## config.mk

```make
export PLATFORM = asap7
export DESIGN_NAME = axis_tlast_gen_flat
export DESIGN_NICKNAME = d
export VERILOG_FILES = /design/src/rtl/axis_tlast_gen_if.sv /design/src/rtl/axis_tlast_gen.sv /design/src/flat_wrapper.sv
export SDC_FILE = /design/constraint.sdc
export NUM_CORES = 1
export LEC_CHECK = 0
export ABC_CLOCK_PERIOD_IN_PS = 900
export CAP_MARGIN = 15
export CORE_MARGIN = 2
export CORE_UTILIZATION = 27
export CORNER = BC
export CTS_CLUSTER_SIZE = 24
export DETAILED_ROUTE_END_ITERATION = 10
export DONT_BUFFER_PORTS = 1
export GPL_ROUTABILITY_DRIVEN = 0
export PLACE_DENSITY = 0.5
export SLEW_MARGIN = 30
export SYNTH_ARGS = -nofsm -noshare
export SYNTH_HDL_FRONTEND = slang
export SYNTH_SLANG_ARGS = --single-unit
```

## constraint.sdc

```tcl
# times in ps, capacitances in fF
create_clock -name aclk -period 900 [get_ports aclk]
set_clock_uncertainty 10 [all_clocks]
set_input_delay 45 -clock aclk [delete_from_list [all_inputs] [get_ports aclk]]
set_output_delay 45 -clock aclk [all_outputs]
set_load 0.5 [all_outputs]
```

## src/rtl/axis_tlast_gen_if.sv

```systemverilog
// AXI4-Stream beat bundle used on both sides of axis_tlast_gen.
// master drives the beat fields, slave drives tready.
interface axis_tlast_gen_if #(
    parameter int BUS_WIDTH  = 1,
    parameter int USER_WIDTH = 1,
    parameter int DEST_WIDTH = 1
) ();
    logic                    tvalid;
    logic                    tready;
    logic [BUS_WIDTH*8-1:0]  tdata;
    logic [BUS_WIDTH-1:0]    tkeep;
    logic                    tlast;
    logic [USER_WIDTH-1:0]   tuser;
    logic [DEST_WIDTH-1:0]   tdest;

    modport master (
        output tvalid, tdata, tkeep, tlast, tuser, tdest,
        input  tready
    );

    modport slave (
        input  tvalid, tdata, tkeep, tlast, tuser, tdest,
        output tready
    );
endinterface

```

## src/rtl/axis_tlast_gen.sv

```systemverilog
// One-beat holding stage that frames an AXI4-Stream by beat count or idle timeout.
// Define AXIS_TLAST_GEN_TIMEOUT_EN to build the idle timer; otherwise timeout_cycles is ignored.
module axis_tlast_gen #(
    parameter int BUS_WIDTH  = 1,
    parameter int USER_WIDTH = 1,
    parameter int DEST_WIDTH = 1,
    parameter int CNT_WIDTH  = 16
) (
    input  logic                  aclk,
    input  logic                  arst,
    axis_tlast_gen_if.slave       s_axis,
    axis_tlast_gen_if.master      m_axis,
    input  logic [CNT_WIDTH-1:0]  pkt_beats,
    input  logic [CNT_WIDTH-1:0]  timeout_cycles
);

    typedef enum logic [1:0] {
        EMPTY = 2'd0,
        HOLD  = 2'd1,
        SEND  = 2'd2
    } state_e;

    state_e                  state_q, state_d;
    logic [BUS_WIDTH*8-1:0]  data_q, data_d;
    logic [BUS_WIDTH-1:0]    keep_q, keep_d;
    logic [USER_WIDTH-1:0]   user_q, user_d;
    logic [DEST_WIDTH-1:0]   dest_q, dest_d;
    logic                    last_q, last_d;
    logic [CNT_WIDTH-1:0]    cnt_q, cnt_d;
    logic [CNT_WIDTH-1:0]    limit_q, limit_d;

    logic                    s_rdy;
    logic                    accept;
    logic                    close;
    logic [CNT_WIDTH-1:0]    lim;
    logic                    expire;

`ifdef AXIS_TLAST_GEN_TIMEOUT_EN
    logic [CNT_WIDTH-1:0]    timer_q, timer_d;

    always_comb begin
        expire = (timeout_cycles != '0) &&
                 (timer_q == CNT_WIDTH'(timeout_cycles - 1'b1));
    end
`else
    logic                    unused_timeout;

    assign expire         = 1'b0;
    assign unused_timeout = ^timeout_cycles;
`endif

    // Ready only while empty or while the held beat drains this cycle.
    always_comb begin
        s_rdy  = !arst &&
                 ((state_q == EMPTY) ||
                  ((state_q == SEND) && m_axis.tready));
        accept = s_axis.tvalid && s_rdy;
        // The first beat of a packet uses the live limit; later beats the latched one.
        lim    = (cnt_q == '0) ? pkt_beats : limit_q;
        close  = s_axis.tlast ||
                 ((lim != '0) && (CNT_WIDTH'(cnt_q + 1'b1) == lim));
    end

    always_comb begin
        state_d = state_q;
        data_d  = data_q;
        keep_d  = keep_q;
        user_d  = user_q;
        dest_d  = dest_q;
        last_d  = last_q;
        cnt_d   = cnt_q;
        limit_d = limit_q;
`ifdef AXIS_TLAST_GEN_TIMEOUT_EN
        timer_d = timer_q;
        if ((state_q == HOLD) && (timer_q != '1)) begin
            timer_d = timer_q + 1'b1;
        end
`endif

        unique case (state_q)
            EMPTY: begin
                state_d = EMPTY;
            end
            HOLD: begin
                // A waiting successor beats a coincident timeout.
                if (s_axis.tvalid) begin
                    state_d = SEND;
                    last_d  = 1'b0;
                end else if (expire) begin
                    state_d = SEND;
                    last_d  = 1'b1;
                    cnt_d   = '0;
                end
            end
            SEND: begin
                if (m_axis.tready) begin
                    state_d = EMPTY;
                end
            end
            default: begin
                state_d = EMPTY;
            end
        endcase

        if (accept) begin
            data_d = s_axis.tdata;
            keep_d = s_axis.tkeep;
            user_d = s_axis.tuser;
            dest_d = s_axis.tdest;
            if (cnt_q == '0) begin
                limit_d = pkt_beats;
            end
            if (close) begin
                state_d = SEND;
                last_d  = 1'b1;
                cnt_d   = '0;
            end else begin
                state_d = HOLD;
                last_d  = 1'b0;
                cnt_d   = cnt_q + 1'b1;
`ifdef AXIS_TLAST_GEN_TIMEOUT_EN
                timer_d = '0;
`endif
            end
        end
    end

    always_ff @(posedge aclk) begin
        if (arst) begin
            state_q <= EMPTY;
            data_q  <= '0;
            keep_q  <= '0;
            user_q  <= '0;
            dest_q  <= '0;
            last_q  <= 1'b0;
            cnt_q   <= '0;
            limit_q <= '0;
`ifdef AXIS_TLAST_GEN_TIMEOUT_EN
            timer_q <= '0;
`endif
        end else begin
            state_q <= state_d;
            data_q  <= data_d;
            keep_q  <= keep_d;
            user_q  <= user_d;
            dest_q  <= dest_d;
            last_q  <= last_d;
            cnt_q   <= cnt_d;
            limit_q <= limit_d;
`ifdef AXIS_TLAST_GEN_TIMEOUT_EN
            timer_q <= timer_d;
`endif
        end
    end

    assign s_axis.tready = s_rdy;
    assign m_axis.tvalid = !arst && (state_q == SEND);
    assign m_axis.tdata  = data_q;
    assign m_axis.tkeep  = keep_q;
    assign m_axis.tuser  = user_q;
    assign m_axis.tdest  = dest_q;
    assign m_axis.tlast  = last_q;

endmodule
```

## src/flat_wrapper.sv

```systemverilog
// flat-port wrapper written by rule: the top's interface ports become plain ports
module axis_tlast_gen_flat 
#(
    parameter int BUS_WIDTH  = 1,
    parameter int USER_WIDTH = 1,
    parameter int DEST_WIDTH = 1,
    parameter int CNT_WIDTH  = 16
)
  (aclk, arst, pkt_beats, timeout_cycles, s_axis_tvalid, s_axis_tdata, s_axis_tkeep, s_axis_tlast, s_axis_tuser, s_axis_tdest, s_axis_tready, m_axis_tvalid, m_axis_tdata, m_axis_tkeep, m_axis_tlast, m_axis_tuser, m_axis_tdest, m_axis_tready);
  axis_tlast_gen_if #(.BUS_WIDTH(BUS_WIDTH), .USER_WIDTH(USER_WIDTH), .DEST_WIDTH(DEST_WIDTH)) s_axis_i ();
  axis_tlast_gen_if #(.BUS_WIDTH(BUS_WIDTH), .USER_WIDTH(USER_WIDTH), .DEST_WIDTH(DEST_WIDTH)) m_axis_i ();
  input  logic aclk;
  input  logic arst;
  input  logic [CNT_WIDTH-1:0] pkt_beats;
  input  logic [CNT_WIDTH-1:0] timeout_cycles;
  input wire logic [$bits(s_axis_i.tvalid)-1:0] s_axis_tvalid;
  input wire logic [$bits(s_axis_i.tdata)-1:0] s_axis_tdata;
  input wire logic [$bits(s_axis_i.tkeep)-1:0] s_axis_tkeep;
  input wire logic [$bits(s_axis_i.tlast)-1:0] s_axis_tlast;
  input wire logic [$bits(s_axis_i.tuser)-1:0] s_axis_tuser;
  input wire logic [$bits(s_axis_i.tdest)-1:0] s_axis_tdest;
  output wire logic [$bits(s_axis_i.tready)-1:0] s_axis_tready;
  output wire logic [$bits(m_axis_i.tvalid)-1:0] m_axis_tvalid;
  output wire logic [$bits(m_axis_i.tdata)-1:0] m_axis_tdata;
  output wire logic [$bits(m_axis_i.tkeep)-1:0] m_axis_tkeep;
  output wire logic [$bits(m_axis_i.tlast)-1:0] m_axis_tlast;
  output wire logic [$bits(m_axis_i.tuser)-1:0] m_axis_tuser;
  output wire logic [$bits(m_axis_i.tdest)-1:0] m_axis_tdest;
  input wire logic [$bits(m_axis_i.tready)-1:0] m_axis_tready;
  assign s_axis_i.tvalid = s_axis_tvalid;
  assign s_axis_i.tdata = s_axis_tdata;
  assign s_axis_i.tkeep = s_axis_tkeep;
  assign s_axis_i.tlast = s_axis_tlast;
  assign s_axis_i.tuser = s_axis_tuser;
  assign s_axis_i.tdest = s_axis_tdest;
  assign s_axis_tready = s_axis_i.tready;
  assign m_axis_tvalid = m_axis_i.tvalid;
  assign m_axis_tdata = m_axis_i.tdata;
  assign m_axis_tkeep = m_axis_i.tkeep;
  assign m_axis_tlast = m_axis_i.tlast;
  assign m_axis_tuser = m_axis_i.tuser;
  assign m_axis_tdest = m_axis_i.tdest;
  assign m_axis_i.tready = m_axis_tready;
  axis_tlast_gen #(.BUS_WIDTH(BUS_WIDTH), .USER_WIDTH(USER_WIDTH), .DEST_WIDTH(DEST_WIDTH), .CNT_WIDTH(CNT_WIDTH)) u_core (.aclk(aclk), .arst(arst), .s_axis(s_axis_i), .m_axis(m_axis_i), .pkt_beats(pkt_beats), .timeout_cycles(timeout_cycles));
endmodule
```

## asap7_excerpts/config.mk

```make
# Some lines of asap7/config.mk
# The design's config.mk overrides what is set with ?=.
export DONT_USE_CELLS          = *x1p*_ASAP7* *xp*_ASAP7*
export DONT_USE_CELLS          += SDF* ICG*
export PLACE_DENSITY ?= 0.60
export MIN_ROUTING_LAYER       ?= M2
export MIN_CLK_ROUTING_LAYER   ?= M4
export MAX_ROUTING_LAYER       ?= M7
```

## asap7_excerpts/tech.lef

```lef
# Some lines of asap7/lef/asap7_tech_1x_201209.lef
LAYER M1
  TYPE ROUTING ;
  DIRECTION VERTICAL ;
  PITCH 0.036 ;
  WIDTH 0.018 ;
END M1
LAYER M2
  TYPE ROUTING ;
  DIRECTION HORIZONTAL ;
  WIDTH 0.018 ;
  PITCH 0.045 0.036 ;
END M2
LAYER M3
  TYPE ROUTING ;
  DIRECTION VERTICAL ;
  PITCH 0.036 ;
  WIDTH 0.018 ;
END M3
LAYER M4
  TYPE ROUTING ;
  DIRECTION HORIZONTAL ;
  PITCH 0.048 ;
  WIDTH 0.024 ;
END M4
LAYER M5
  TYPE ROUTING ;
  DIRECTION VERTICAL ;
  PITCH 0.048 ;
  WIDTH 0.024 ;
END M5
LAYER M6
  TYPE ROUTING ;
  DIRECTION HORIZONTAL ;
  PITCH 0.064 ;
  WIDTH 0.032 ;
END M6
LAYER M7
  TYPE ROUTING ;
  DIRECTION VERTICAL ;
  PITCH 0.064 ;
  WIDTH 0.032 ;
  TYPE ROUTING ;
  DIRECTION VERTICAL ;
END M7
# Some lines of asap7/lef/asap7sc7p5t_28_R_1x_220121a.lef
SITE asap7sc7p5t
  CLASS CORE ;
  SIZE 0.054 BY 0.270 ;
END asap7sc7p5t
```

## asap7_excerpts/setRC.tcl

```tcl
# Some lines of asap7/setRC.tcl
# kohm/um and fF/um, for estimates until the routed wires are extracted.
set_layer_rc -layer M2 -resistance 4.62311E-02 -capacitance 1.84542E-01
set_layer_rc -layer M3 -resistance 3.63251E-02 -capacitance 1.53955E-01
set_layer_rc -layer M4 -resistance 2.03083E-02 -capacitance 1.89434E-01
set_layer_rc -layer M5 -resistance 1.93005E-02 -capacitance 1.71593E-01
set_layer_rc -layer M6 -resistance 1.18619E-02 -capacitance 1.76146E-01
set_layer_rc -layer M7 -resistance 1.25311E-02 -capacitance 1.47030E-01
set_wire_rc -signal -resistance 3.23151E-02 -capacitance 1.73323E-01
set_wire_rc -clock -resistance 5.13971E-02 -capacitance 1.44549E-01
```

## asap7_excerpts/cells.lib

```liberty
/* Parts of the Liberty data used for synthesis and timing (excerpt, values as in the source). It
   holds, for a selection of cell families, the type with the most instances after synthesis (run
   1). It also covers part of the worst setup path after layout (run 1). Delay tables are given for
   some arcs of that path, cut to the rows and columns near its slews and loads. Where several
   tables fit an arc's edges, the slowest sets its delay; tables that set no delay on this path are
   left out. Further tables are examples, with their first few index points only. Units and nominal
   conditions, the same in each file, are given once. Everything else is left out. */
/* asap7/lib/NLDM/asap7sc7p5t_INVBUF_RVT_FF_nldm_220122.lib.gz */
library (asap7sc7p5t_INVBUF_RVT_FF_nldm_211120) {
  delay_model : table_lookup;
  capacitive_load_unit (1,ff);
  leakage_power_unit : "1pW";
  time_unit : "1ps";
  voltage_unit : "1V";
  nom_temperature : 0;
  nom_voltage : 0.77;
  operating_conditions (PVT_0P77V_0C) {
    process : 1;
    temperature : 0;
    voltage : 0.77;
  }
  cell (INVx1_ASAP7_75t_R) {
    area : 0.04374;
    leakage_power () {
      value : 32.6162;
    }
    pin (Y) {
      direction : output;
      function : "!A";
    }
    pin (A) {
      direction : input;
      capacitance : 0.683716;
      rise_capacitance : 0.683678;
      fall_capacitance : 0.683716;
    }
  }
}
/* asap7/lib/NLDM/asap7sc7p5t_OA_RVT_FF_nldm_211120.lib.gz */
library (asap7sc7p5t_OA_RVT_FF_nldm_211120) {
  lu_table_template (delay_template_7x7_x1) {
    variable_1 : input_net_transition;
    variable_2 : total_output_net_capacitance;
  }
  power_lut_template (power_template_7x7_x1) {
    variable_1 : input_transition_time;
    variable_2 : total_output_net_capacitance;
  }
  cell (OA211x2_ASAP7_75t_R) {
    area : 0.11664;
    leakage_power () {
      value : 109.87;
    }
    pin (Y) {
      direction : output;
      function : "(A1 * B * C) + (A2 * B * C)";
      timing () {
        related_pin : "C";
        timing_sense : positive_unate;
        timing_type : combinational;
        when : "(A1 * !A2 * B)";
        cell_rise (delay_template_7x7_x1) {
          index_1 ("20, 40, 80");
          index_2 ("1.44, 2.88");
          values ( \
            "22.3236, 25.1895", \
            "24.4322, 27.3578", \
            "27.3216, 30.3027" \
          );
        }
      }
      internal_power () {
        related_pin : "C";
        when : "(!A1 * A2 * B)";
        rise_power (power_template_7x7_x1) {
          index_1 ("5, 10");
          index_2 ("1.44, 2.88");
          values ( \
            "0.241871, 0.248194", \
            "0.239628, 0.245737" \
          );
        }
      }
    }
    pin (A1) {
      direction : input;
      capacitance : 0.541166;
      rise_capacitance : 0.536639;
      fall_capacitance : 0.541166;
    }
    pin (A2) {
      direction : input;
      capacitance : 0.570419;
      rise_capacitance : 0.570067;
      fall_capacitance : 0.570419;
    }
    pin (B) {
      direction : input;
      capacitance : 0.437017;
      rise_capacitance : 0.437017;
      fall_capacitance : 0.430291;
    }
    pin (C) {
      direction : input;
      capacitance : 0.447261;
      rise_capacitance : 0.447261;
      fall_capacitance : 0.439142;
    }
  }
}
/* asap7/lib/NLDM/asap7sc7p5t_SIMPLE_RVT_FF_nldm_211120.lib.gz */
library (asap7sc7p5t_SIMPLE_RVT_FF_nldm_250407) {
  lu_table_template (delay_template_7x7) {
    variable_1 : input_net_transition;
    variable_2 : total_output_net_capacitance;
  }
  cell (NAND2x1_ASAP7_75t_R) {
    area : 0.08748;
    pin (Y) {
      direction : output;
      function : "(!A) + (!B)";
      timing () {
        related_pin : "B";
        timing_sense : negative_unate;
        timing_type : combinational;
        cell_rise (delay_template_7x7) {
          index_1 ("10, 20, 40");
          index_2 ("2.88, 5.76, 11.52");
          values ( \
            "13.8902, 21.6295, 36.8554", \
            "17.2648, 25.0184, 40.2995", \
            "22.7989, 31.8865, 47.2529" \
          );
        }
      }
    }
    pin (A) {
      direction : input;
      capacitance : 1.07898;
      rise_capacitance : 1.07898;
      fall_capacitance : 1.04531;
    }
    pin (B) {
      direction : input;
      capacitance : 1.08055;
      rise_capacitance : 1.07894;
      fall_capacitance : 1.08055;
    }
  }
  cell (OR3x1_ASAP7_75t_R) {
    area : 0.08748;
    cell_leakage_power : 72.8067;
    leakage_power () {
      value : 72.8067;
    }
    pin (Y) {
      direction : output;
      function : "(A) + (B) + (C)";
    }
    pin (A) {
      direction : input;
      capacitance : 0.653695;
      rise_capacitance : 0.653695;
      fall_capacitance : 0.652467;
    }
    pin (B) {
      direction : input;
      capacitance : 0.613187;
      rise_capacitance : 0.60146;
      fall_capacitance : 0.613187;
    }
    pin (C) {
      direction : input;
      capacitance : 0.646268;
      rise_capacitance : 0.633163;
      fall_capacitance : 0.646268;
    }
  }
  cell (OR5x1_ASAP7_75t_R) {
    area : 0.11664;
    pin (Y) {
      direction : output;
      function : "(A) + (B) + (C) + (D) + (E)";
      timing () {
        related_pin : "A";
        timing_sense : positive_unate;
        timing_type : combinational;
        cell_fall (delay_template_7x7) {
          index_1 ("20, 40, 80, 160");
          index_2 ("5.76, 11.52");
          values ( \
            "45.1517, 59.8698", \
            "50.2192, 64.9971", \
            "57.8134, 72.8704", \
            "69.2225, 84.1494" \
          );
        }
      }
    }
    pin (A) {
      direction : input;
      capacitance : 0.56734;
      rise_capacitance : 0.56734;
      fall_capacitance : 0.565436;
    }
    pin (B) {
      direction : input;
      capacitance : 0.522478;
      rise_capacitance : 0.511084;
      fall_capacitance : 0.522478;
    }
    pin (C) {
      direction : input;
      capacitance : 0.520474;
      rise_capacitance : 0.508527;
      fall_capacitance : 0.520474;
    }
    pin (D) {
      direction : input;
      capacitance : 0.52088;
      rise_capacitance : 0.508005;
      fall_capacitance : 0.52088;
    }
    pin (E) {
      direction : input;
      capacitance : 0.561649;
      rise_capacitance : 0.547954;
      fall_capacitance : 0.561649;
    }
  }
}
/* asap7/lib/NLDM/asap7sc7p5t_SEQ_RVT_FF_nldm_220123.lib */
library (asap7sc7p5t_SEQ_RVT_FF_nldm_220123) {
  lu_table_template (delay_template_7x7) {
    variable_1 : input_net_transition;
    variable_2 : total_output_net_capacitance;
  }
  power_lut_template (passive_power_template_7x1) {
    variable_1 : input_transition_time;
  }
  cell (DFFHQNx1_ASAP7_75t_R) {
    area : 0.2916;
    leakage_power () {
      value : 150.698;
    }
    pin (QN) {
      direction : output;
      function : "IQN";
      timing () {
        related_pin : "CLK";
        timing_sense : non_unate;
        timing_type : rising_edge;
        cell_fall (delay_template_7x7) {
          index_1 ("20, 40");
          index_2 ("5.76, 11.52");
          values ( \
            "54.6668, 69.46", \
            "58.5865, 73.3693" \
          );
        }
      }
    }
    pin (CLK) {
      direction : input;
      capacitance : 0.52201;
      rise_capacitance : 0.517449;
      fall_capacitance : 0.52201;
      internal_power () {
        when : "(!D * !QN)";
        fall_power (passive_power_template_7x1) {
          index_1 ("5, 10, 20");
          values ( \
            "0.729938, 0.724046, 0.718802" \
          );
        }
      }
    }
    pin (D) {
      direction : input;
      capacitance : 0.62135;
      rise_capacitance : 0.62135;
      fall_capacitance : 0.619256;
    }
    ff (IQN,IQNN) {
      clocked_on : "CLK";
      next_state : "!D";
    }
  }
}
```

## Word-level counts from Yosys, hierarchy flattened

Cells that the tools add are included.

- Reductions and logical operators: 15
- Muxes and demuxes: 12
- Bitwise logic cells: 0
- Equal/unequal tests: 5
- $lt $le $gt $ge: 0
- Shifts and indexed selects: 0
- Divide/modulo/power cells: 0
- Add/sub/neg operators: 1
- Multiply operators: 0

Operator list:

| kind | number |
|---|---|
| two-way mux 16 bit | 3 |
| adder 16 x 1 -> 16 bit, second input constant | 1 |
| equality test 16 bit | 1 |
| zero test 16 bit | 1 |
| nonzero test 16 bit | 1 |
| two-way mux 2 bit | 4 |
| != test 3 x 2 -> 1 bit, second input constant | 2 |
| logical AND 1 bit | 5 |
| two-way mux 1 bit | 4 |
| one-hot mux 2 bit (2 select lines) | 1 |
| AND reduction 2 bit | 2 |
| nonzero test 2 bit | 2 |
| equality test 2 x 1 -> 1 bit, second input constant | 1 |
| equality test 2 bit, second input constant | 1 |
| zero test 2 bit | 1 |
| logical OR 1 bit | 2 |
| zero test 1 bit | 1 |

- Memories: 0
- Bits in latches: 0
- Memory bits (writable): 0
- Bits in read-only memories: 0
- Bits of input ports: 48
- Output and inout bits: 14
- Logic and storage cells: 41
- Bits in registers: 46

## Logic depth before layout (Yosys ltp)

Gate-level depths: netlist (run 1).

- Depth after elaboration: 7
- Mapped depth: 12

## Worst setup path before layout (run 1)

Ideal clock, no wire load.

- Kind: reg-to-reg
- Start point: register u_core.cnt_q[3]
- End point: register u_core.cnt_q[10]
- Clock period less this slack: 333.6 ps
- Cell stages (with the launch flop): 12
- Path slack: 566.4 ps
- Arrival time: 314.4 ps
- Path buffers: 2
- Cells stage by stage: DFFHQNx1 -> OR5x1 -> BUFx6f -> OR5x1 -> XOR2x2 -> NOR3x1 -> OR4x1 -> OR5x1 -> OA31x2 -> BUFx6f -> AO21x1 -> AO32x1

- Cells in the longest elaborated chain, start to end: 7
- Elaborated cells on any way between the ends: 9

Ends and longest elaborated chain:

| element | line | source |
|---|---|---|
| from (decl) | axis_tlast_gen.sv:29 | `logic [CNT_WIDTH-1:0] cnt_q, cnt_d;` |
| from (signal assigned) | axis_tlast_gen.sv:148 | `cnt_q <= cnt_d;` |
| parallel branches: the longest is 5 deep, another holds adder 16 x 1 -> 16 bit | - |  |
| two-way mux 16 bit (*) | axis_tlast_gen.sv:113 | `if (close) begin` |
| two-way mux 16 bit (*) | axis_tlast_gen.sv:105 | `if (accept) begin` |

Mark *: on every way between the ends. The select of a mux whose other input is x is not followed.
A chain may end at the register's enable or synchronous reset.

## Worst setup path in the final report (run 1)

- Start point: register u_core.cnt_q[0]
- End point: register u_core.last_q (netlist: u_core.m_axis.tlast)

- Cells in the longest elaborated chain, start to end: 7
- Elaborated cells on any way between the ends: 9

Ends and longest elaborated chain:

| element | line | source |
|---|---|---|
| parallel branches: the longest is 3 deep, another holds adder 16 x 1 -> 16 bit | - |  |
| logical AND 1 bit (*) | axis_tlast_gen.sv:61 | `((lim != '0) && (CNT_WIDTH'(cnt_q + 1'b1) == lim));` |
| logical OR 1 bit (*) | axis_tlast_gen.sv:60 | `close = s_axis.tlast \|\|` |
| two-way mux 1 bit (*) | axis_tlast_gen.sv:113 |  |
| two-way mux 1 bit (*) | axis_tlast_gen.sv:105 |  |
| to (signal assigned) | axis_tlast_gen.sv:147 | `last_q <= last_d;` |
| to (decl) | axis_tlast_gen.sv:28 | `logic last_q, last_d;` |

Mark *: on every way between the ends.

## Cells and area after synthesis (run 1), for the excerpt's cell types

Instances and area:

| cell | number | area of all instances (um^2) |
|---|---|---|
| DFFHQNx1 | 46 | 13.414 |
| INVx1 | 42 | 1.837 |
| OA211x2 | 27 | 3.149 |
| OR3x1 | 20 | 1.750 |
| NAND2x1 | 19 | 1.662 |
| OR5x1 | 5 | 0.583 |
| types not in the excerpt (22) | 184 | 19.523 |
| all cells | 343 | 41.918 |

## Slew, load and delay along the final worst setup path (run 1)

Loads are pin plus wire capacitance. Wire resistance can move a delay away from a plain table lookup.

- Kind: reg-to-reg
- Launch clock arrival: 43.4 ps

Arcs:

| cell | arc | edge in and out | input wire delay (ps) | input slew (ps) | fanout | load capacitance (fF) | cell delay (ps) |
|---|---|---|---|---|---|---|---|
| DFFHQNx1 | CLK to QN | rise to fall | 0.0 | 21.4 | 9 | 8.99 | 62.8 |
| OR5x1 | A to Y | fall to fall | 0.9 | 56.4 | 8 | 7.33 | 56.6 |
| OR5x1 | E to Y | fall to fall | 1.7 | 47.5 | 3 | 3.07 | 45.6 |
| XOR2x2 | B to Y | fall to rise | 0.2 | 24.6 | 2 | 2.70 | 31.5 |
| NOR3x1 | C to Y | rise to fall | 0.3 | 13.1 | 1 | 0.72 | 11.9 |
| OR4x1 | C to Y | fall to fall | 0.1 | 13.1 | 1 | 0.60 | 26.0 |
| OR5x1 | E to Y | fall to fall | 0.0 | 9.1 | 1 | 1.32 | 34.8 |
| OA31x2 | A3 to Y | fall to fall | 0.1 | 14.7 | 12 | 10.94 | 30.4 |
| NAND2x1 | B to Y | fall to rise | 3.6 | 37.6 | 4 | 5.48 | 29.8 |
| OA211x2 | C to Y | rise to rise | 0.4 | 55.3 | 1 | 0.68 | 24.0 |

- Arrival time: 404.0 ps
- Data required time: 928.6 ps
- Path slack: 524.6 ps

==> results of run 1 <==
==> cells in the final DEF (no fill, tap or decap), types with 6 or more instances in the layout <==
cell type,synthesis,final
INVx1,42,42
AO32x1,7,7
XNOR2x2,17,17
AO21x1,17,17
OR4x1,10,10
BUFx2,19,7
AND4x1,8,8
OR2x2,14,14
AND3x1,18,18
OAI21x1,16,16
OA21x2,6,6
AOI21x1,8,8
DFFHQNx1,46,46
NOR2x1,11,11
OA211x2,27,27
OR3x1,20,20
AND2x2,14,14
NAND2x1,19,19
==> worst reg2reg max path, delay by kind of cell, from the launching register on <==
kind	cells	stage delay, ps
xor+xnor	1	32
simple gates	6	211
compound gates	2	55
flops	1	63
==> Yosys cell counts, types with 3 or more instances <==
| master | number |
|---|---|
| DFFHQNx1 | 46 |
| INVx1 | 42 |
| OA211x2 | 27 |
| OR3x1 | 20 |
| BUFx2 | 19 |
| NAND2x1 | 19 |
| AND3x1 | 18 |
| AO21x1 | 17 |
| XNOR2x2 | 17 |
| OAI21x1 | 16 |
| AND2x2 | 14 |
| OR2x2 | 14 |
| NOR2x1 | 11 |
| OR4x1 | 10 |
| AND4x1 | 8 |
| AOI21x1 | 8 |
| AO32x1 | 7 |
| OA21x2 | 6 |
| OR5x1 | 5 |
| XOR2x2 | 4 |
| BUFx6f | 3 |
| NOR3x1 | 3 |
==> cells by family (layout without fill, tap and decap cells) <==
group,Yosys count,after routing
AND/OR/NAND/NOR,124,124
AO/OA/AOI/OAI,87,87
buffers and inverters,65,57
flip-flops,46,46
XOR/XNOR,21,21
==> state kept, by name (all words and copies together), names as in the netlist <==
register and count:
u_core.limit_q 16, u_core.cnt_q 16, u_core.m_axis.tuser 1, u_core.state_q 2, u_core.m_axis.tlast 1, u_core.m_axis.tdata 8, u_core.m_axis.tdest 1, u_core.m_axis.tkeep 1
==> per-stage QoR <==
step / instances / hold WS [ps]
floorplan: 343 / 31.8
finish: 425 / 1.48
global placement: 410 / 32.4
global route: 425 / 0.210
CTS: 425 / 0.391
detailed placement: 410 / 32.6
==> layer usage <==
metal | vias to the layer above | GRT usage
M7 | - | 0
M6 | 0 | 0
M5 | 0 | 0.0135
M4 | 21 | 0.0208
M3 | 140 | 0.0778
M2 | 1674 | 0.104
M1 | 1173 | -
==> power by group through the flow <==
stage	Clock [uW]	Combinational [uW]	Sequential [uW]
6_report	65.3	37.9	84.8
3_3_place_gp	0	36.9	87.9
3_5_place_dp	0	37.1	87.9
5_1_grt	68.5	39.9	85.1
4_1_cts	66.3	38.2	84.8
2_1_floorplan	0	36.3	87.2
==> worst paths after layout <==
kind / cells past startpoint / end / slack, ps
max: 9 / u_core.m_axis.tlast$_SDFFE_PP0P_ / 525
min: 2 / u_core.limit_q[5]$_SDFFE_PP0P_ / 1
max reg2reg: 9 / u_core.m_axis.tlast$_SDFFE_PP0P_ / 525
min reg2reg: 1 / u_core.cnt_q[13]$_SDFFE_PP0P_ / 34
==> cell type report <==
cell class / count / area, um^2 / area share
clock inverter: 1 / 0.102 / 0.00230
timing repair buffer: 7 / 0.510 / 0.0115
multi-input combinational: 232 / 24.7 / 0.557
inverter: 42 / 1.84 / 0.0414
sequential: 46 / 13.4 / 0.302
clock buffer: 7 / 1.18 / 0.0266
tap: 90 / 2.62 / 0.0591
==> what timing repair did <==
item | in CTS | in global routing
hold buffers | 7 | 0
setup buffers | 0 | 0
hold endpoints to repair | 10 | 0
==> impl_results.md, run 1 <==
- CTS tree: done
- P&R area growth vs syn: 5.91%
- Fillers: slightly above 700
- R2r startpoint: u_core.cnt_q[0]$_SDFFE_PP0P_
- Adder-Cell Fraction of Synth Area: 0
- Floorplan die height: between 15 and 20 um
- Critical Path Source Type: flip-flop
- Initial Util: 0.279
- Vias per inst: a little over 7
- Initial DRT Pass Iterations: 4
- Routed wl M3: between 400 and 500 um
- Status: complete, no violations
- Cells after Synth: 343
- CP Max Fanout: 12
- Number of synthesized register bits: 46
- IO buf count: 0
- Iteration-0 DRC Markers: 77
- Sw Ratio: 0.270
- Static leakage power: 0.0285 uW
- Max_cap viols: 0
- Post-synthesis compound-gate area fraction: 0.235
- Crit Path Class: reg -> reg
- Peak supply drop: approximately 1.2 mV
- Detailed placement HPWL: between 700 and 800 um
- Tot GR Track Use: 0.0441
- CTS resizes: 0
- Post-DRT Antenna Nets: 0
- # DRC: 0
- DR top layer: M5
- Ys flop type: DFFHQNx1
- Post-layout min period: between 300 and 400 ps
- Routed len/inst: approximately 2.3 um
- Worst-path clk slew: 22 ps
- Worst path arrival time: between 400 and 500 ps
- Sequential area share after synthesis: 0.320
- Power share of the clock group: 0.347
- Cell taking the most area after synthesis: DFFHQNx1
- Psw: around 50 uW
- Crit. End Element: flip-flop
- XOR/XNOR share of the synthesized area: 0.0803
- Post-synthesis simple-gate area fraction: 0.274
- CTS Buffer Depth: 2
- Data required time of the worst path: 929 ps
- Hold path startpoint: pkt_beats[5]
- Number of global-route vias before repair: about 2,700
- Buf+Inv Stages, Crit Path: 0
- Die area: approximately 270 um^2
- Fin worst setup slack: about 520 ps
- First-pass GRT wire length: 1490 um
- # diodes: 0
- Share of layout cells above drive strength 1: 0.299
- Syn_nets: 391
- M2 WL: approximately 440 um
- Yosys top cell area share: 0.320
- Final Power: about 190 uW
- Num CTS Buffers: 5
- Clock sink count: between 40 and 50
- Largest net degree at the start of global routing: 37
- Post-synth ARST share: 0
- Final Hold Viols: 0
- Most used cell, CP: OR5x1
- Slew Limit Fails: 0
- Register share of total power: 0.451
- Die W: ~16 um
- Post-synthesis cell area: roughly 42 um^2
- Avg Inst Size Synth: between 0.1 and 0.15 um^2
- Clock Root Buffer: BUFx4
- Post-synth cell types: 28
- FMAX: approximately 2700 MHz
- TNS Setup: 0 ps
- Setup slack at placement: about 520 ps
- Setup-failing EPs final: 0
- Hold Path Class: in -> reg
- FP Rows: between 40 and 50
- Final WL: 982 um
- Fin crit share: 0.417
- Top cells by area, synth: DFFHQNx1, OA211x2, XNOR2x2
- GRT Residual Overflow: 0
- Nets: about 380
- Via count: between 3,000 and 4,000
- Slowest cell on the critical path: DFFHQNx1
- CP max stage delay: 63 ps
- Worst relative slew slack: 0.430
- Yosys warns: 1
- Finished Cell Area: 44.4 um^2
- Internal Pwr Total: 137 uW
- CTS H-Tree Depth: 2
- Clock latency at the later pin of the worst-skew pair: approximately 45 ps
- Critical-path cell list: OR5x1 -> OR5x1 -> XOR2x2 -> NOR3x1 -> OR4x1 -> OR5x1 -> OA31x2 -> NAND2x1 -> OA211x2
- Critical path origin: u_core.cnt_q[0]$_SDFFE_PP0P_
- Core area: around 150 um^2
- M4 WL: roughly 100 um
- DP Area: roughly 43 um^2
- Combinational family with the most area after synthesis: simple AND/OR/NAND/NOR gates
- Top Family by Delay on Critical Path: simple AND/OR/NAND/NOR gates
- # IOs: 62
- RSZ-0062 raised after global routing: no
- Worst Tran Pin Value: ~180 ps
- Combinational share of power: 0.201
- PD cells: about 4200 nW/um^2
- Fin util: 0.295
(Power assumes the default switching activity.)
==> run 2, diff against run 1 <==
- ABC_CLOCK_PERIOD_IN_PS: 900 -> 390
- clock period: 900 -> 390 ps (I/O delays scaled with it)
==> run 2 against run 1 <==
  * Total power rose by 140%
  * Worst hold slack got worse by 0.41 ps
  * First-iteration DRC count rose by 12%
  * Count of clock-buffer cells in the layout did not move
  * Global-route usage rose by 0.26 points
  * Sequential cell count did not move
  * Non-clock buffer count rose by 57
  * Sequential share of layout area fell by 2.7 points
  * Combinational power rose to 2.7 times the previous value
  * Cell area rose by 9.7%
  * Utilization rose by 2.9 points
  * Largest cell class unchanged
  * Largest power group unchanged
==> impl_results.md, run 2 (synthesis results as in run 1) <==
- # diodes: 0 (unchanged)
- Core area: 150 um^2 (unchanged)
- FP Rows: 45 (unchanged)
- FMAX: 2860 MHz (+7.5%)
- Final WL: 1030 um (+5.0%)
- Hold EP: u_core.limit_q[4]$_SDFFE_PP0P_
- Iteration-0 DRC Markers: 86 (+12%)
- Initial DRT Pass Iterations: 4 (unchanged)
- First-pass GRT wire length: 1600 um (+7.2%)
- Initial Util: 0.279 (unchanged)
- Commonest non-fill, non-tap cell in the layout: BUFx2
- Hold Path Class: in -> reg
- Post-layout min period: 349 ps (-26.0 ps)
- Max_cap viols: 0 (unchanged)
- Peak supply drop: 2.62 mV (+110%)
- Worst path arrival time: 377 ps (-27 ps)
- GRT Residual Overflow: 0 (unchanged)
- Vias per inst: 6.68 (-5.6%)
- Post CTS Setup Buffer Count: 0 (unchanged)
- Die W: 16.5 um (unchanged)
- Share of layout cells above drive strength 1: 0.401 (+0.102)
- Data required time of the worst path: 417 ps (-511 ps)
- Number of global-route vias before repair: 3,094 (+13%)
- TNS Setup: 0 ps (unchanged)
- Status: complete, no violations
- Tot GR Track Use: 0.0467 (+0.00257)
- # DRC: 0 (unchanged)
- Fin util: 0.324 (+0.0285)
- Worst hold path depth: 4 (+2)
- Clock sink count: 46 (unchanged)
- CTS tree: done
- Routed len/inst: 2.14 um (-7.4%)
- IO buf count: 0 (unchanged)
- Post-DRT Antenna Nets: 0 (unchanged)
- Static leakage power: 0.0324 uW (+14%)
- # IOs: 62 (unchanged)
- Final Power: 448 uW (+140%)
- CTS resizes: 0 (unchanged)
- CTS Buffer Depth: 2 (unchanged)
- Most frequent cells in the layout: BUFx2, DFFHQNx1, INVx1
- Nets: 439 (+15%)
- Slew Limit Fails: 0 (unchanged)
- Worst relative slew slack: 0.578 (+0.148)
- Clock latency at the later pin of the worst-skew pair: 45 ps (about the same)
- R2R Path End: u_core.m_axis.tlast$_SDFFE_PP0P_
- Die area: 271 um^2 (unchanged)
- CTS Hold Bufs: 55 (+48)
- Fin crit share: 0.896 (+0.479)
- Largest net degree at the start of global routing: 37 (unchanged)
- CTS H-Tree Depth: 2 (unchanged)
- Worst reg2reg path depth: 9 (unchanged)
- CP Max Fanout: 12 (unchanged)
- Floorplan die height: 16.5 um (unchanged)
- Clock Root Buffer: BUFx4
- Register-to-register setup slack: 41 ps (-484 ps)
- Worst-path clk slew: 23 ps (about the same)
- Final Hold Viols: 0 (unchanged)
- Num CTS Buffers: 5 (unchanged)
- Crit. End Element: flip-flop
- PD cells: 9200 nW/um^2 (+120%)
- Crit Path Class: reg -> reg
- RSZ-0062 raised after global routing: no
- Hold path startpoint: pkt_beats[4]
- Worst Tran Pin Value: 135 ps (-47.3 ps)
- Detailed placement HPWL: 733 um (+1.9%)
- Via count: 3,222 (+7.1%)
- Setup-failing EPs final: 0 (unchanged)
- P&R area growth vs syn: 16.1%
- R2r startpoint: u_core.cnt_q[2]$_SDFFE_PP0P_
- Critical Path Source Type: flip-flop
==> run 2: cell type report <==
type                    count  area [um^2]
multi-input cells         232         24.7
repair buffers             64         4.80
flip-flops and latches     46         13.4
inverters                  42         1.84
fillers                   725          102
clock inverters             1        0.102
clock buffers               7         1.18
well taps                  90         2.62
==> run 2: stage by stage <==
step | hold WS [ps] | instance area, um^2 | instances | worst slack (ps)
finish | 1.07 | 48.7 | 482 | 40.6
global route | 0.148 | 48.7 | 482 | 33.3
CTS | 0.154 | 48.7 | 482 | 42.6
detailed placement | 6.31 | 43.4 | 419 | 40.6
global placement | 6.63 | 43.4 | 419 | 40.1
floorplan | 20.6 | 41.9 | 343 | 56.4
==> run 2: report_power, final <==
| group | internal [uW] | switching, uW |
|---|---|---|
| Clock | 84.3 | 66.9 |
| Combinational | 52.6 | 48.9 |
| Sequential | 189 | 5.97 |
==> run 2: worst max path at each step <==
stage                                      start                               end  slack [ps]  cells after the start
CTS                 u_core.cnt_q[2]$_SDFFE_PP0P_  u_core.m_axis.tlast$_SDFFE_PP0P_          43                      9
detailed placement  u_core.cnt_q[4]$_SDFFE_PP0P_  u_core.m_axis.tlast$_SDFFE_PP0P_          41                      9
global placement    u_core.cnt_q[4]$_SDFFE_PP0P_  u_core.m_axis.tlast$_SDFFE_PP0P_          40                      9
floorplan           u_core.cnt_q[3]$_SDFFE_PP0P_     u_core.cnt_q[10]$_SDFFE_PP0P_          56                     11
finish              u_core.cnt_q[2]$_SDFFE_PP0P_  u_core.m_axis.tlast$_SDFFE_PP0P_          41                      9
global route        u_core.cnt_q[2]$_SDFFE_PP0P_  u_core.m_axis.tlast$_SDFFE_PP0P_          33                      9
==> run 2: worst max-delay path, stage by stage (launching register included) <==
cell and delay, ps:
DFFHQNx1 40, OR5x1 52, OR5x1 46, XOR2x2 31
NOR3x1 12, OR4x1 26, OR5x1 35, OA31x2 30
NAND2x1 29, OA211x2 24
==> run 2: routing by layer <==
metal  share of wire  up-vias  wire length, um  GRT usage
M7                 0        -                0          0
M6                 0        0                0          0
M5             0.036        0               37     0.0150
M4             0.094       25               97     0.0200
M3              0.43      155              441     0.0863
M2              0.44     1755              455      0.107
M1                 -     1287                -          -
==> run 3, diff against run 2 <==
- BUFFER_PORTS_ARGS: unset -> -buffer_cell BUFx2_ASAP7_75t_R
- DONT_BUFFER_PORTS: 1 -> unset
- PLACE_DENSITY: 0.5 -> 0.54
==> run 3 against run 2 <==
  * Maximum frequency fell by 0.13%
  * Register-to-register slack is essentially flat
  * Critical path type unchanged
  * Die area unchanged
  * Total power is 1.2% higher
  * Worst setup slack worse by 0.45 ps
  * Largest power group unchanged
==> impl_results.md, run 3 (synthesis results as in run 1) <==
- RSZ-0062 raised after global routing: no
- Top Family by Delay on Critical Path: simple AND/OR/NAND/NOR gates
- P&R area growth vs syn: 19.1%
- CTS H-Tree Depth: 2 (unchanged)
- Static leakage power: 0.0326 uW (+0.71%)
- Slowest cell on the critical path: DFFHQNx1
- Peak supply drop: 2.73 mV (+3.9%)
- Hold path startpoint: pkt_beats[0]
- Commonest non-fill, non-tap cell in the layout: BUFx2
- Floorplan die height: 16.5 um (unchanged)
- FP Rows: 45 (unchanged)
- Largest net degree at the start of global routing: 37 (unchanged)
- Status: complete, no violations
- # placed instances: 464 (+11%)
- Worst relative slew slack: 0.536 (-0.0414)
- Most frequent cells in the layout: BUFx2, DFFHQNx1, INVx1
- DP Area: 46.7 um^2 (+7.6%)
- # DRC: 0 (unchanged)
- Core area: 150 um^2 (unchanged)
- Critical Path Source Type: flip-flop
- First-pass GRT wire length: 1550 um (-2.9%)
- IO buf count: 45 (+45)
- Worst-path clk slew: 23 ps (about the same)
- Post-route insts no fill: 499 (+3.5%)
- # diodes: 0 (unchanged)
- Iteration-0 DRC Markers: 60 (-30%)
- Critical path origin: u_core.cnt_q[4]$_SDFFE_PP0P_
- Worst Tran Pin Value: 148 ps (+13.3 ps)
- Setup slack at placement: 37.3 ps (-3.32 ps)
- CP max stage delay: 49 ps (-3 ps)
- PD cells: 9080 nW/um^2 (-1.3%)
- Crit. End Element: flip-flop
- Clock sink count: 46 (unchanged)
- Post-DRT Antenna Nets: 0 (unchanged)
- Most used cell, CP: OR5x1
- TNS Setup: 0 ps (unchanged)
- Setup-failing EPs final: 0 (unchanged)
- Post-layout min period: 350 ps (+0.455 ps)
- Initial DRT Pass Iterations: 5 (+1)
- Final Hold Viols: 0 (unchanged)
- GRT Residual Overflow: 0 (unchanged)
- Initial Util: 0.279 (unchanged)
- Buf+Inv Stages, Crit Path: 1 (+1)
- Crit Path Class: reg -> reg
- Final Power: 453 uW (+1.2%)
- Slew Limit Fails: 0 (unchanged)
- Clock Root Buffer: BUFx4
- Via count: 3,331 (+3.4%)
- Die W: 16.5 um (unchanged)
- Worst path arrival time: 379 ps (+2 ps)
- Max_cap viols: 0 (unchanged)
- Vias per inst: 6.68 (-0.14%)
- FMAX: 2860 MHz (-0.13%)
- Num CTS Buffers: 5 (unchanged)
- Fin worst setup slack: 40.1 ps (-0.455 ps)
- Final WL: 1000 um (-2.6%)
- Clock latency at the later pin of the worst-skew pair: 45 ps (about the same)
- Share of layout cells above drive strength 1: 0.425 (+0.0249)
- Nets: 456 (+3.9%)
- Fillers: 719 (-0.83%)
- Tot GR Track Use: 0.0453 (-0.00137)
- Critical-path cell list: OR5x1 -> BUFx3 -> OR3x2 -> OR2x2 -> XOR2x2 -> XNOR2x2 -> OR5x1 -> OA31x2 -> NAND2x1 -> OA211x2
- Finished Cell Area: 49.9 um^2 (+2.5%)
- Fin crit share: 0.897 (+0.00117)
- CTS tree: done
- R2r startpoint: u_core.cnt_q[4]$_SDFFE_PP0P_
- Routed len/inst: 2.01 um (-5.9%)
- Hold Path Class: in -> reg
- Number of global-route vias before repair: 3,012 (-2.7%)
- CP Max Fanout: 12 (unchanged)
- Die area: 271 um^2 (unchanged)
- Register-to-register setup slack: 40 ps (about the same)
- CTS Buffer Depth: 2 (unchanged)
- Post CTS Setup Buffer Count: 0 (unchanged)
- Data required time of the worst path: 419 ps (+2 ps)
- # IOs: 62 (unchanged)
- Detailed placement HPWL: 724 um (-1.2%)
-- run 3: report_power, final --
| part | switching, uW | total (uW) | internal, uW | leakage (uW) |
|---|---|---|---|---|
| Combinational | 50.7 | 107 | 55.9 | 0.0240 |
| Sequential | 5.95 | 195 | 189 | 0.00751 |
| Clock | 67.4 | 152 | 84.4 | 0.00115 |
-- run 3: repair_timing --
item	4_1_cts	5_1_grt
setup endpoints to repair	0	0
gates resized for setup	0	0
hold buffers	27	0
endpoints found under the hold margin	28	0
-- run 3: path summary, 6_finish.rpt --
check                                                   endpoint  cells past startpoint
worst max-delay path            u_core.m_axis.tlast$_SDFFE_PP0P_                     10
worst max register to register  u_core.m_axis.tlast$_SDFFE_PP0P_                     10
worst min-delay path              u_core.limit_q[0]$_SDFFE_PP0P_                      4
worst min register to register   u_core.limit_q[13]$_SDFFE_PP0P_                      1
-- run 3: layout make-up --
class | instances | area, um^2 | area share
clock buffers | 7 | 1.18 | 0.0237
clock inverters | 1 | 0.102 | 0.00204
inverters | 42 | 1.84 | 0.0368
multi-input cells | 232 | 24.7 | 0.495
flip-flops and latches | 46 | 13.4 | 0.269
well taps | 90 | 2.62 | 0.0526
repair buffers | 81 | 6.04 | 0.121
-- run 3: per-stage QoR --
step	hold slack [ps]	utilization
floorplan	20.6	-
global placement	30.4	0.311
detailed placement	30.3	0.311
CTS	0.583	0.332
global route	0.213	0.332
finish	1.68	0.332
-- run 3: routing by layer --
| metal | wire length, um | GRT usage | vias up |
|---|---|---|---|
| M5 | 36 | 0.0132 | 0 |
| M6 | 0 | 0 | 0 |
| M2 | 468 | 0.111 | 1821 |
| M3 | 416 | 0.0799 | 164 |
| M7 | 0 | 0 | - |
| M1 | - | - | 1321 |
| M4 | 82 | 0.0179 | 25 |
-- run 3: worst min-delay path, cell delays in order --
cell and delay (ps):
BUFx2 10, BUFx2 14, AO21x1 14, AND2x2 13
